===== config.mk =====
export PLATFORM = ihp-sg13g2
export DESIGN_NAME = exception_ctrl
export DESIGN_NICKNAME = d
export VERILOG_FILES = /design/src/rtl/exception_ctrl.sv
export SDC_FILE = /design/constraint.sdc
export NUM_CORES = 1
export LEC_CHECK = 0
export BUFFER_PORTS_ARGS = -buffer_cell sg13g2_buf_1
export CAP_MARGIN = 25
export CELL_PAD_IN_SITES_DETAIL_PLACEMENT = 2
export CELL_PAD_IN_SITES_GLOBAL_PLACEMENT = 2
export CORE_ASPECT_RATIO = 0.9
export CORE_MARGIN = 24
export CORE_UTILIZATION = 33
export DETAILED_ROUTE_END_ITERATION = 12
export PLACE_DENSITY_LB_ADDON = 0.2
export SETUP_SLACK_MARGIN = 0.2
export SYNTH_ARGS = -nofsm -noshare
export SYNTH_HDL_FRONTEND = slang
export SYNTH_SLANG_ARGS = --single-unit

===== constraint.sdc =====
create_clock -name clk -period 1.4 [get_ports clk]
set_input_delay 0.14 -clock clk [delete_from_list [all_inputs] [get_ports clk]]
set_output_delay 0.14 -clock clk [all_outputs]
set_load 0.03 [all_outputs]

===== src/rtl/exception_ctrl.sv =====
// exception_ctrl: multi-source, nesting exception controller for the pipelined
// LEGv8 core. Arbitrates prioritised requests (index 0 highest), redirects
// fetch to a per-cause vector, keeps return state on a small stack and
// restores it on ERET.
//
// Ports:
//   clk           clock, rising edge
//   reset         asynchronous, active-low reset
//   exc_req       level request per source
//   eret          ERET in E stage (one-cycle pulse)
//   imem_addr_F   current fetch address (saved as ELR)
//   next_pc_F     sequential next PC (saved as ERR, the return target)
//   pcbranch_E    normal branch target from E
//   estatus       status captured with the exception
//   sysreg_sel    system-register select for MRS
//   eproc         exception in progress (flush/redirect)
//   exc_ack       fetch has reached the vector
//   evaddr_F      vector address of the latched cause
//   pcbranch      branch target to the PC mux
//   sysreg_rdata  system-register read data
//   depth         stack occupancy
//   overflow      sticky: a request was refused because the stack was full
//
// state | meaning
// RUN   | normal execution; accepts requests and ERET
// REDIR | fetch is being steered to the vector; waits for exc_ack

module exception_ctrl #(
    parameter int ADDR_W   = 64,
    parameter int NUM_SRC  = 4,
    parameter int DEPTH    = 2,
    parameter int STATUS_W = 4,
    parameter logic [ADDR_W-1:0] VEC_BASE   = 64'hD8,
    parameter logic [ADDR_W-1:0] VEC_STRIDE = 64'h80,
    localparam int CW = (NUM_SRC > 1) ? $clog2(NUM_SRC) : 1,
    localparam int DW = $clog2(DEPTH + 1)
) (
    input  logic                clk,
    input  logic                reset,
    input  logic [NUM_SRC-1:0]  exc_req,
    input  logic                eret,
    input  logic [ADDR_W-1:0]   imem_addr_F,
    input  logic [ADDR_W-1:0]   next_pc_F,
    input  logic [ADDR_W-1:0]   pcbranch_E,
    input  logic [STATUS_W-1:0] estatus,
    input  logic [1:0]          sysreg_sel,
    output logic                eproc,
    output logic                exc_ack,
    output logic [ADDR_W-1:0]   evaddr_F,
    output logic [ADDR_W-1:0]   pcbranch,
    output logic [ADDR_W-1:0]   sysreg_rdata,
    output logic [DW-1:0]       depth,
    output logic                overflow
);

    localparam int IW = (DEPTH > 1) ? $clog2(DEPTH) : 1;

    typedef enum logic {RUN, REDIR} state_t;

    state_t              state;
    logic [CW-1:0]       cause_q;
    logic [ADDR_W-1:0]   elr_stk    [DEPTH];
    logic [ADDR_W-1:0]   err_stk    [DEPTH];
    logic [CW-1:0]       cause_stk  [DEPTH];
    logic [STATUS_W-1:0] status_stk [DEPTH];

    logic [IW-1:0]       top_idx;
    logic [IW-1:0]       push_idx;
    logic [CW-1:0]       top_cause;
    logic [NUM_SRC-1:0]  elig;
    logic                any_elig;
    logic [CW-1:0]       win;
    logic                stk_empty;
    logic                stk_full;
    logic                do_pop;
    logic                do_push;
    logic                do_ovf;

    // Top index is only meaningful when the stack is non-empty; every read
    // through it is qualified by stk_empty.
    assign top_idx   = IW'(depth - DW'(1));
    assign push_idx  = IW'(depth);
    assign stk_empty = (depth == '0);
    assign stk_full  = (depth == DW'(DEPTH));
    assign top_cause = cause_stk[top_idx];

    // Nesting: with handlers active only strictly higher-priority causes win.
    always_comb begin
        elig     = '0;
        win      = '0;
        any_elig = 1'b0;
        for (int i = 0; i < NUM_SRC; i++) begin
            elig[i] = exc_req[i] && (stk_empty || (CW'(i) < top_cause));
        end
        for (int i = NUM_SRC - 1; i >= 0; i--) begin
            if (elig[i]) begin
                win      = CW'(i);
                any_elig = 1'b1;
            end
        end
    end

    // ERET outranks a simultaneous request; the request is re-judged against
    // the popped stack on the next cycle.
    assign do_pop  = (state == RUN) && eret && !stk_empty;
    assign do_push = (state == RUN) && !eret && any_elig && !stk_full;
    assign do_ovf  = (state == RUN) && !eret && any_elig && stk_full;

    assign evaddr_F = VEC_BASE + ADDR_W'(cause_q) * VEC_STRIDE;
    assign exc_ack  = (state == REDIR) && (imem_addr_F == evaddr_F);
    assign pcbranch = do_pop ? err_stk[top_idx] : pcbranch_E;

    always_comb begin
        sysreg_rdata = '0;
        unique case (sysreg_sel)
            2'd0: if (!stk_empty) sysreg_rdata = err_stk[top_idx];
            2'd1: if (!stk_empty) sysreg_rdata = elr_stk[top_idx];
            2'd2: if (!stk_empty) sysreg_rdata = ADDR_W'({cause_stk[top_idx], status_stk[top_idx]});
            2'd3: sysreg_rdata = ADDR_W'(depth);
            default: sysreg_rdata = '0;
        endcase
    end

    always_ff @(posedge clk or negedge reset) begin
        if (!reset) begin
            state    <= RUN;
            cause_q  <= '0;
            depth    <= '0;
            overflow <= 1'b0;
            eproc    <= 1'b0;
            for (int i = 0; i < DEPTH; i++) begin
                elr_stk[i]    <= '0;
                err_stk[i]    <= '0;
                cause_stk[i]  <= '0;
                status_stk[i] <= '0;
            end
        end else begin
            unique case (state)
                RUN: begin
                    if (do_pop) begin
                        depth <= depth - DW'(1);
                    end else if (do_push) begin
                        elr_stk[push_idx]    <= imem_addr_F;
                        err_stk[push_idx]    <= next_pc_F;
                        cause_stk[push_idx]  <= win;
                        status_stk[push_idx] <= estatus;
                        cause_q              <= win;
                        depth                <= depth + DW'(1);
                        eproc                <= 1'b1;
                        state                <= REDIR;
                    end else if (do_ovf) begin
                        overflow <= 1'b1;
                    end
                end
                REDIR: begin
                    if (exc_ack) begin
                        eproc <= 1'b0;
                        state <= RUN;
                    end
                end
                default: state <= RUN;
            endcase
        end
    end

endmodule


==> impl_metrics.py, run 1 <==
metrics = {
    "run_status": {
        "status": "complete, but fails checks",
        "violations": "setup timing",
    },
    "worst_setup_path": {
        "critical_path_required_ps": 1550,
        "critical_path.cell_chain": "buf_2 -> buf_8 -> nor2b_2 -> a221oi_1 -> o21ai_1 -> buf_4 -> a21oi_2 -> buf_8 -> buf_8 -> buf_8 -> mux2_1",
        "critical-path-top-delay-family": "buffers and inverters",
        "most_frequent_cell_on_the_critical_path": "buf_8",
        "crit_path_max_incr_delay_ps": 240,
        "timing.critical_path.buf_inv": 6,
        "r2r-start": "depth[0]",
        "reg2reg_setup_slack_ps": -250,
        "regToRegEndpoint": "elr_stk[56]",
        "setup.worst_path.end_class": "flop",
        "reg2reg_depth": 11,
        "crit_path_start_kind": "flop",
        "critical_path_class": "flop to flop",
        "timing.critical_path.slowest_stage_cell": "a221oi_1",
        "critical_path_arrival_ps": 1790,
        "worstSetupPathDepth": 11,
        "worst-path-max-fanout": 8,
    },
    "power_and_ir_drop": {
        "p_clk_frac": 0.396,
        "power.share.sequential": 0.547,
        "power_report.internal_total_mw": 16.30,
        "total_leakage_power_nw": 2739,
        "ir_worst_vdd_v": 0.01814,
        "switching_share": 0.1611,
        "p_comb_frac": 0.057,
        "power.density_cell_area_nw_per_um2": 540.7,
        "net-switching-power_mw": 3.131,
    },
    "sta": {
        "number_of_max_fanout_violations_in_the_final_report": 0,
        "clock.fmax_ghz": 0.6074,
        "totalNegativeSetupSlack_ps": -69700,
        "unrepaired_setup_endpoints_after_global_routing": "true",
        "setup_violations": 403,
        "slew-limit-headroom": 0.8212,
        "final-hold-violation-count": 0,
        "post-route-worst-setup-slack_ps": -246.3,
        "post-route-period-util": 1.176,
        "finalCriticalPeriod_ps": 1646,
        "worst-slew-pin-transition_ps": 448.2,
        "skew_final_ps": 6.708,
        "final-max-slew-violation-count": 0,
    },
    "floorplanning": {
        "dieArea_um2": 104500,
        "floorplan.initialDensity": 0.3354,
        "core_um2": 74520,
        "ios": 402,
        "well_tap_count": 0,
        "die_h_um": 309.1,
        "chipWidth_um": 338.1,
        "number_of_cell_rows": 68,
    },
    "final_layout": {
        "antenna_cells_inserted": 0,
        "layout.area.seq_um2": 13480,
        "syn_to_final_growth_pct": 43.77,
        "final_cell_area_um2": 35940,
        "layout.filler_cells": 4404,
        "design.final.nets": 2014,
        "multi_input_comb_area_um2": 10080,
        "final_layout_size_suffix_gt1_frac": 0.2901,
    },
    "global_route": {
        "grt_antenna_before_repair": 0,
        "grt_first_pass_wirelength_um": 109300,
        "grt-ovfl-total": 0,
        "grt_start_max_net_pins": 9,
        "globalRouteTotalUtil": 0.09375,
        "first_global_vias": 12833,
    },
    "synth": {
        "ys_ff_latch": 275,
        "synth_seq_area_share": 0.5390,
        "synth_top_area_share": 0.5390,
        "synthMostInstantiatedCell": "dfrbpq_1",
        "postSynthCellCount": 1187,
        "ranking_of_synthesized_cells_by_area": "dfrbpq_1, mux2_1, a21oi_1, buf_1, a22oi_1",
        "synth_ff_type": "dfrbpq_1",
        "count_of_distinct_cell_types_in_the_synthesized_netlist": 38,
        "top_cell_types_by_occurrence_after_synthesis": "dfrbpq_1, mux2_1, a21oi_1",
        "yosys_warnings": 1,
        "postSynthAreaPerCell_um2": 21.06,
        "synth.cell_area_um2": 25000,
        "synth_top_area_cell": "dfrbpq_1",
    },
    "cts": {
        "maximum_level_of_the_cts_h_tree": 3,
        "ctsLongestPathBuffers": 3,
        "clock-root-buffer": "buf_16",
        "cts.clk_slew.worst_paths_ps": 30,
        "hold_buffers": 0,
        "clkSinkCount": 275,
        "numCtsBuffers": 44,
        "tritoncts": "done",
        "clock_latency_ps": 270,
    },
    "placed_design": {
        "gpl_wtd_cong": 0.5642,
        "detailed_place_hpwl_um": 61970,
        "port-buffer-count": 340,
        "placed_area_um2": 29980,
    },
    "hold_path": {
        "worstHoldPathType": "primary input to flop",
        "whs_path_depth": 2,
        "hold-path-endpoint": "err_stk[1]",
        "hold_path_startpoint": "next_pc_F[1]",
    },
    "drt": {
        "drtIter0Drc": 352,
        "routedWlPerCell_um": 42.71,
        "final_ant_viol_nets": 0,
        "via_count": 11050,
        "post-route-drc-count": 0,
        "dr.pass1.iters": 4,
        "totalWireLength_um": 77430,
        "vias_per_cell": 6.095,
    },
    "job": {
        "maxCapViolCount": 0,
    },
}
-- cells by family (layout without fill, tap and decap cells) --
family / count (synthesis) / in the layout / synth area share
AND/OR/NAND/NOR: 189 / 189 / 0.06599
XOR/XNOR: 3 / 3 / 0.001742
AO/OA/AOI/OAI: 274 / 274 / 0.1066
multiplexers: 280 / 280 / 0.2044
other: 2 / 61 / 0.0005808
flip-flops: 275 / 275 / 0.5390
buffers and inverters: 164 / 731 / 0.08160
-- registers in the layout (all words and copies together), names as in the netlist, 2 cells and up --
register and cells:
elr_stk 128, err_stk 128, cause_stk 4, status_stk 8, cause_q 2, depth 2
-- power groups by stage --
| stage | logic [mW] | clock network, mW | registers, mW |
|---|---|---|---|
| after floorplan | 0.338 | 0 | 10.7 |
| after CTS | 1.06 | 7.75 | 10.6 |
| after detailed placement | 0.851 | 0 | 10.7 |
| final | 1.11 | 7.70 | 10.6 |
| after global placement | 0.835 | 0 | 10.7 |
| after global routing | 1.18 | 8.05 | 10.6 |
-- stage by stage --
stage	power, mW	std cells	hold slack [ps]	setup slack (ps)	util
after floorplan	11.06	1246	237.0	-45.92	-
after global placement	11.55	1710	296.4	-403.8	0.4022
after detailed placement	11.56	1712	299.9	-415.7	0.4024
after CTS	19.44	1797	31.08	-216.8	0.4735
after global routing	19.86	1813	36.59	-332.5	0.4822
final	19.43	1813	74.77	-246.3	0.4822
-- final cells by class --
type | instances | area share
inverters | 14 | 0.002323
clock buffers | 50 | 0.06311
repair buffers | 667 | 0.2666
multi-input cells | 746 | 0.2806
tie cells | 61 | 0.01232
flip-flops and latches | 275 | 0.3751
-- how the worst max path moves through the flow --
stage	from	endpoint	slack (ps)
global route	depth[0]	err_stk[2]	-330
floorplan	depth[1]	elr_stk[64]	-50
CTS	depth[0]	sysreg_rdata[25]	-220
detailed placement	depth[0]	pcbranch[6]	-420
finish	depth[0]	elr_stk[56]	-250
global placement	depth[0]	pcbranch[6]	-400
-- per-layer routing --
| metal | share of wire | wire length (µm) | global-route usage | vias to the layer above |
|---|---|---|---|---|
| Metal3 | 0.46 | 35750 | 0.1572 | 56 |
| Metal2 | 0.53 | 41230 | 0.2232 | 5367 |
| Metal1 | - | - | - | 5627 |
| Metal5 | 0 | 0 | 0 | - |
| Metal4 | 0.0059 | 457 | 0.0009009 | 0 |
-- cell usage in the layout (no fill, tap or decap), drive strengths merged --
cell	count
nand2b	5
a221oi	6
or2	2
a22oi	68
tielo	58
nor3	4
mux2	279
nand4	3
and4	1
xor2	2
dfrbpq	275
and3	1
tiehi	3
o21ai	69
nor2b	2
nand2	12
a21o	4
and2	65
buf	717
mux4	1
nor4	13
nand3b	4
nand3	5
inv	14
xnor2	1
or4	3
a21oi	127
nor2	69
-- timing repair --
item / 4_1_cts / 5_1_grt
setup buffers: 35 / 16
cloned: 0 / 0
resized for setup: 433 / 67
pin swaps: 26 / 31
endpoints found under the setup margin: 415 / 424
(Power assumes the default switching activity.)
==> run 2: changes to the inputs <==
--- a/config.mk
+++ b/config.mk
@@ -5,13 +5,14 @@
 export SDC_FILE = /design/constraint.sdc
 export NUM_CORES = 1
 export LEC_CHECK = 0
+export ABC_AREA = 1
 export BUFFER_PORTS_ARGS = -buffer_cell sg13g2_buf_1
 export CAP_MARGIN = 25
 export CELL_PAD_IN_SITES_DETAIL_PLACEMENT = 2
 export CELL_PAD_IN_SITES_GLOBAL_PLACEMENT = 2
 export CORE_ASPECT_RATIO = 0.9
 export CORE_MARGIN = 24
-export CORE_UTILIZATION = 33
+export CORE_UTILIZATION = 31
 export DETAILED_ROUTE_END_ITERATION = 12
 export PLACE_DENSITY_LB_ADDON = 0.2
 export SETUP_SLACK_MARGIN = 0.2
==> run 2 against run 1 <==
The flow still finishes with violations (setup timing). Sequential power barely moved. Clock power is 2% higher. Non-clock buffer count up 129. Global-route usage is 0.11 points lower. Cell count up 41%. Clock-buffer cell count is the same. Worst setup slack worse by 4.5 ps. Largest cell class is now buffers. Largest power group unchanged.
==> impl_metrics.py, run 2 <==
metrics = {
    "run_status": {
        "status": "complete, but fails checks",
        "violations": "setup timing",
    },
    "global_route": {
        "grt_first_pass_wirelength_um": 123700,
        "globalRouteTotalUtil": 0.09265,
        "grt-ovfl-total": 0,
        "grt_antenna_before_repair": 0,
        "grt_start_max_net_pins": 9,
        "first_global_vias": 15448,
    },
    "synth": {
        "synth.cell_area_um2": 26950,
        "synth_top_area_share": 0.4999,
        "synth_ff_type": "dfrbpq_1",
        "synth_top_area_cell": "dfrbpq_1",
        "count_of_distinct_cell_types_in_the_synthesized_netlist": 32,
        "ys_ff_latch": 275,
        "postSynthCellCount": 1818,
        "ranking_of_synthesized_cells_by_area": "dfrbpq_1, nand2_1, o21ai_1, inv_1, mux2_1",
        "yosys_warnings": 1,
        "top_cell_types_by_occurrence_after_synthesis": "nand2_1, o21ai_1, inv_1",
        "postSynthAreaPerCell_um2": 14.82,
        "synth_seq_area_share": 0.4999,
        "synthMostInstantiatedCell": "nand2_1",
    },
    "power_and_ir_drop": {
        "total_leakage_power_nw": 3143,
        "power.density_cell_area_nw_per_um2": 485.8,
        "ir_worst_vdd_v": 0.01578,
    },
    "final_layout": {
        "layout.filler_cells": 5318,
        "antenna_cells_inserted": 0,
        "biggestRegsByFlops": "elr_stk x128, err_stk x128, status_stk x8",
        "final_layout_size_suffix_gt1_frac": 0.2961,
        "layout_commonest_cell": "o21ai_1",
        "postLayoutCoreUtil": 0.4912,
        "syn_to_final_growth_pct": 56.17,
        "multi_input_comb_area_um2": 10420,
        "layout.cells.most_common_list": "o21ai_1, buf_1, nand2_1",
        "layout.area.seq_um2": 13480,
        "design.final.nets": 2758,
    },
    "worst_setup_path": {
        "crit_path_start_kind": "flop",
        "setup.worst_path.end_class": "flop",
        "critical_path_class": "flop to flop",
        "critical_path_arrival_ps": 1770,
        "critical_path.cell_chain": "buf_8 -> o21ai_1 -> buf_1 -> nand2_2 -> a21oi_2 -> nand2_2 -> nand2_2 -> nor2_2 -> buf_8 -> buf_8 -> buf_8 -> buf_16 -> o21ai_1",
        "critical-path-top-delay-family": "buffers and inverters",
        "timing.critical_path.buf_inv": 6,
        "crit_path_max_incr_delay_ps": 250,
        "timing.critical_path.slowest_stage_cell": "dfrbpq_2",
        "critical_path_required_ps": 1520,
        "worst-path-max-fanout": 7,
        "most_frequent_cell_on_the_critical_path": "buf_8",
    },
    "drt": {
        "route.layer.metal2.wl_um": 51510,
        "wl_metal3_um": 39000,
        "final_ant_viol_nets": 0,
        "totalWireLength_um": 91390,
        "routed_metal4_length_um": 883,
        "drtIter0Drc": 513,
        "routedWlPerCell_um": 35.74,
        "via_count": 14189,
        "vias_per_cell": 5.549,
        "post-route-drc-count": 0,
        "dr.pass1.iters": 4,
    },
    "sta": {
        "final-max-slew-violation-count": 0,
        "finalCriticalPeriod_ps": 1651,
        "setup_violations": 401,
        "unrepaired_setup_endpoints_after_global_routing": "true",
        "post-route-worst-setup-slack_ps": -250.8,
        "post-route-period-util": 1.179,
        "number_of_max_fanout_violations_in_the_final_report": 0,
        "final-hold-violation-count": 0,
        "totalNegativeSetupSlack_ps": -61180,
        "slew-limit-headroom": 0.8658,
        "worst-slew-pin-transition_ps": 336.5,
        "clock.fmax_ghz": 0.6058,
        "skew_final_ps": 7.126,
    },
    "cts": {
        "cts.clk_slew.worst_paths_ps": 30,
        "clock_latency_ps": 280,
        "ctsLongestPathBuffers": 3,
        "clock-root-buffer": "buf_16",
        "numCtsBuffers": 44,
        "maximum_level_of_the_cts_h_tree": 3,
        "clkSinkCount": 275,
        "tritoncts": "done",
    },
    "floorplanning": {
        "dieArea_um2": 117600,
        "ios": 402,
        "die_h_um": 327.7,
        "core_um2": 85700,
        "floorplan.initialDensity": 0.3145,
        "chipWidth_um": 358.8,
        "number_of_cell_rows": 73,
        "well_tap_count": 0,
    },
    "hold_path": {
        "worstHoldPathType": "primary input to flop",
    },
    "placed_design": {
        "port-buffer-count": 340,
        "gpl_wtd_cong": 0.5451,
        "detailed_place_hpwl_um": 68300,
    },
    "job": {
        "maxCapViolCount": 0,
    },
}
-- run 2: cell types whose count changed in the layout (fill, tap and decap cells not counted), moves of 40 or more --
cell           delta
nand2_1         +309
inv_1           +273
o21ai_1         +268
mux2_1          -244
nand2_2         +217
buf_16           +84
a21oi_2          -73
nand3_1          +65
and2_1           -63
a22oi_1          -59
a21oi_1          -43
dlygate4sd3_1    +40
-- run 2: through the flow --
step,hold slack [ps],total power [mW],std cells,instance area (µm²),worst slack (ps)
finish,45.35,20.45,2557,42090,-250.8
floorplan,232.7,11.42,1877,27820,97.16
detailed placement,288.8,12.24,2364,31380,-307.9
global route,1.735,21.03,2557,42090,-358.7
global placement,285.6,12.19,2360,31350,-160.6
CTS,0.2247,20.40,2482,36970,-198.8
-- run 2: where the power goes --
| part | internal [mW] | switching (mW) |
|---|---|---|
| Clock | 5.19 | 2.62 |
| Sequential | 10.4 | 0.131 |
| Combinational | 0.880 | 1.20 |
| Total | 16.5 | 3.95 |
-- run 2: final cells by class --
| type | instances | area share |
|---|---|---|
| clock buffer | 50 | 0.05388 |
| tie | 61 | 0.01052 |
| timing repair buffer | 796 | 0.3297 |
| inverter | 289 | 0.03806 |
| sequential | 275 | 0.3202 |
| multi-input combinational | 1086 | 0.2476 |
-- run 2: tightest hold or removal path: cells and delay by family --
kind / cells / cell delay [ps]
simple gates: 1 / 40
buf+inv: 1 / 70
compound gates: 1 / 40
-- run 2: cell families (layout without fill, tap and decap cells) --
family	count (synthesis)	count (layout)	share of synthesized area
other cells	2	61	0.0005386
xor+xnor	2	2	0.001077
mux	64	64	0.04309
simple gates	663	663	0.1874
compound gates	357	357	0.1212
flops	275	275	0.4999
buf+inv	455	1135	0.1469
-- run 2: path summary, 6_finish.rpt --
kind,start,to,slack (ps),cells after the start
max in group asynchronous,reset,elr_stk[52],640,4
min,next_pc_F[58],err_stk[122],50,3
min in group asynchronous,reset,cause_q[0],270,3
max,depth[0],status_stk[5],-250,13
max reg2reg,depth[0],status_stk[5],-250,13
min reg2reg,elr_stk[92],elr_stk[92],290,2
-- run 2: per-layer routing --
metal / part of all wire / global-route usage
Metal2: 0.56 / 0.2256
Metal3: 0.43 / 0.1517
Metal4: 0.0097 / 0.0002861
Metal5: 0 / 0
-- run 2: timing repair --
action / CTS / global route
endpoints found under the hold margin: 58 / 4
hold buffers: 36 / 4
pin swaps: 63 / 85
gates resized for setup: 427 / 480
setup buffers: 32 / 71
endpoints found under the setup margin: 404 / 405
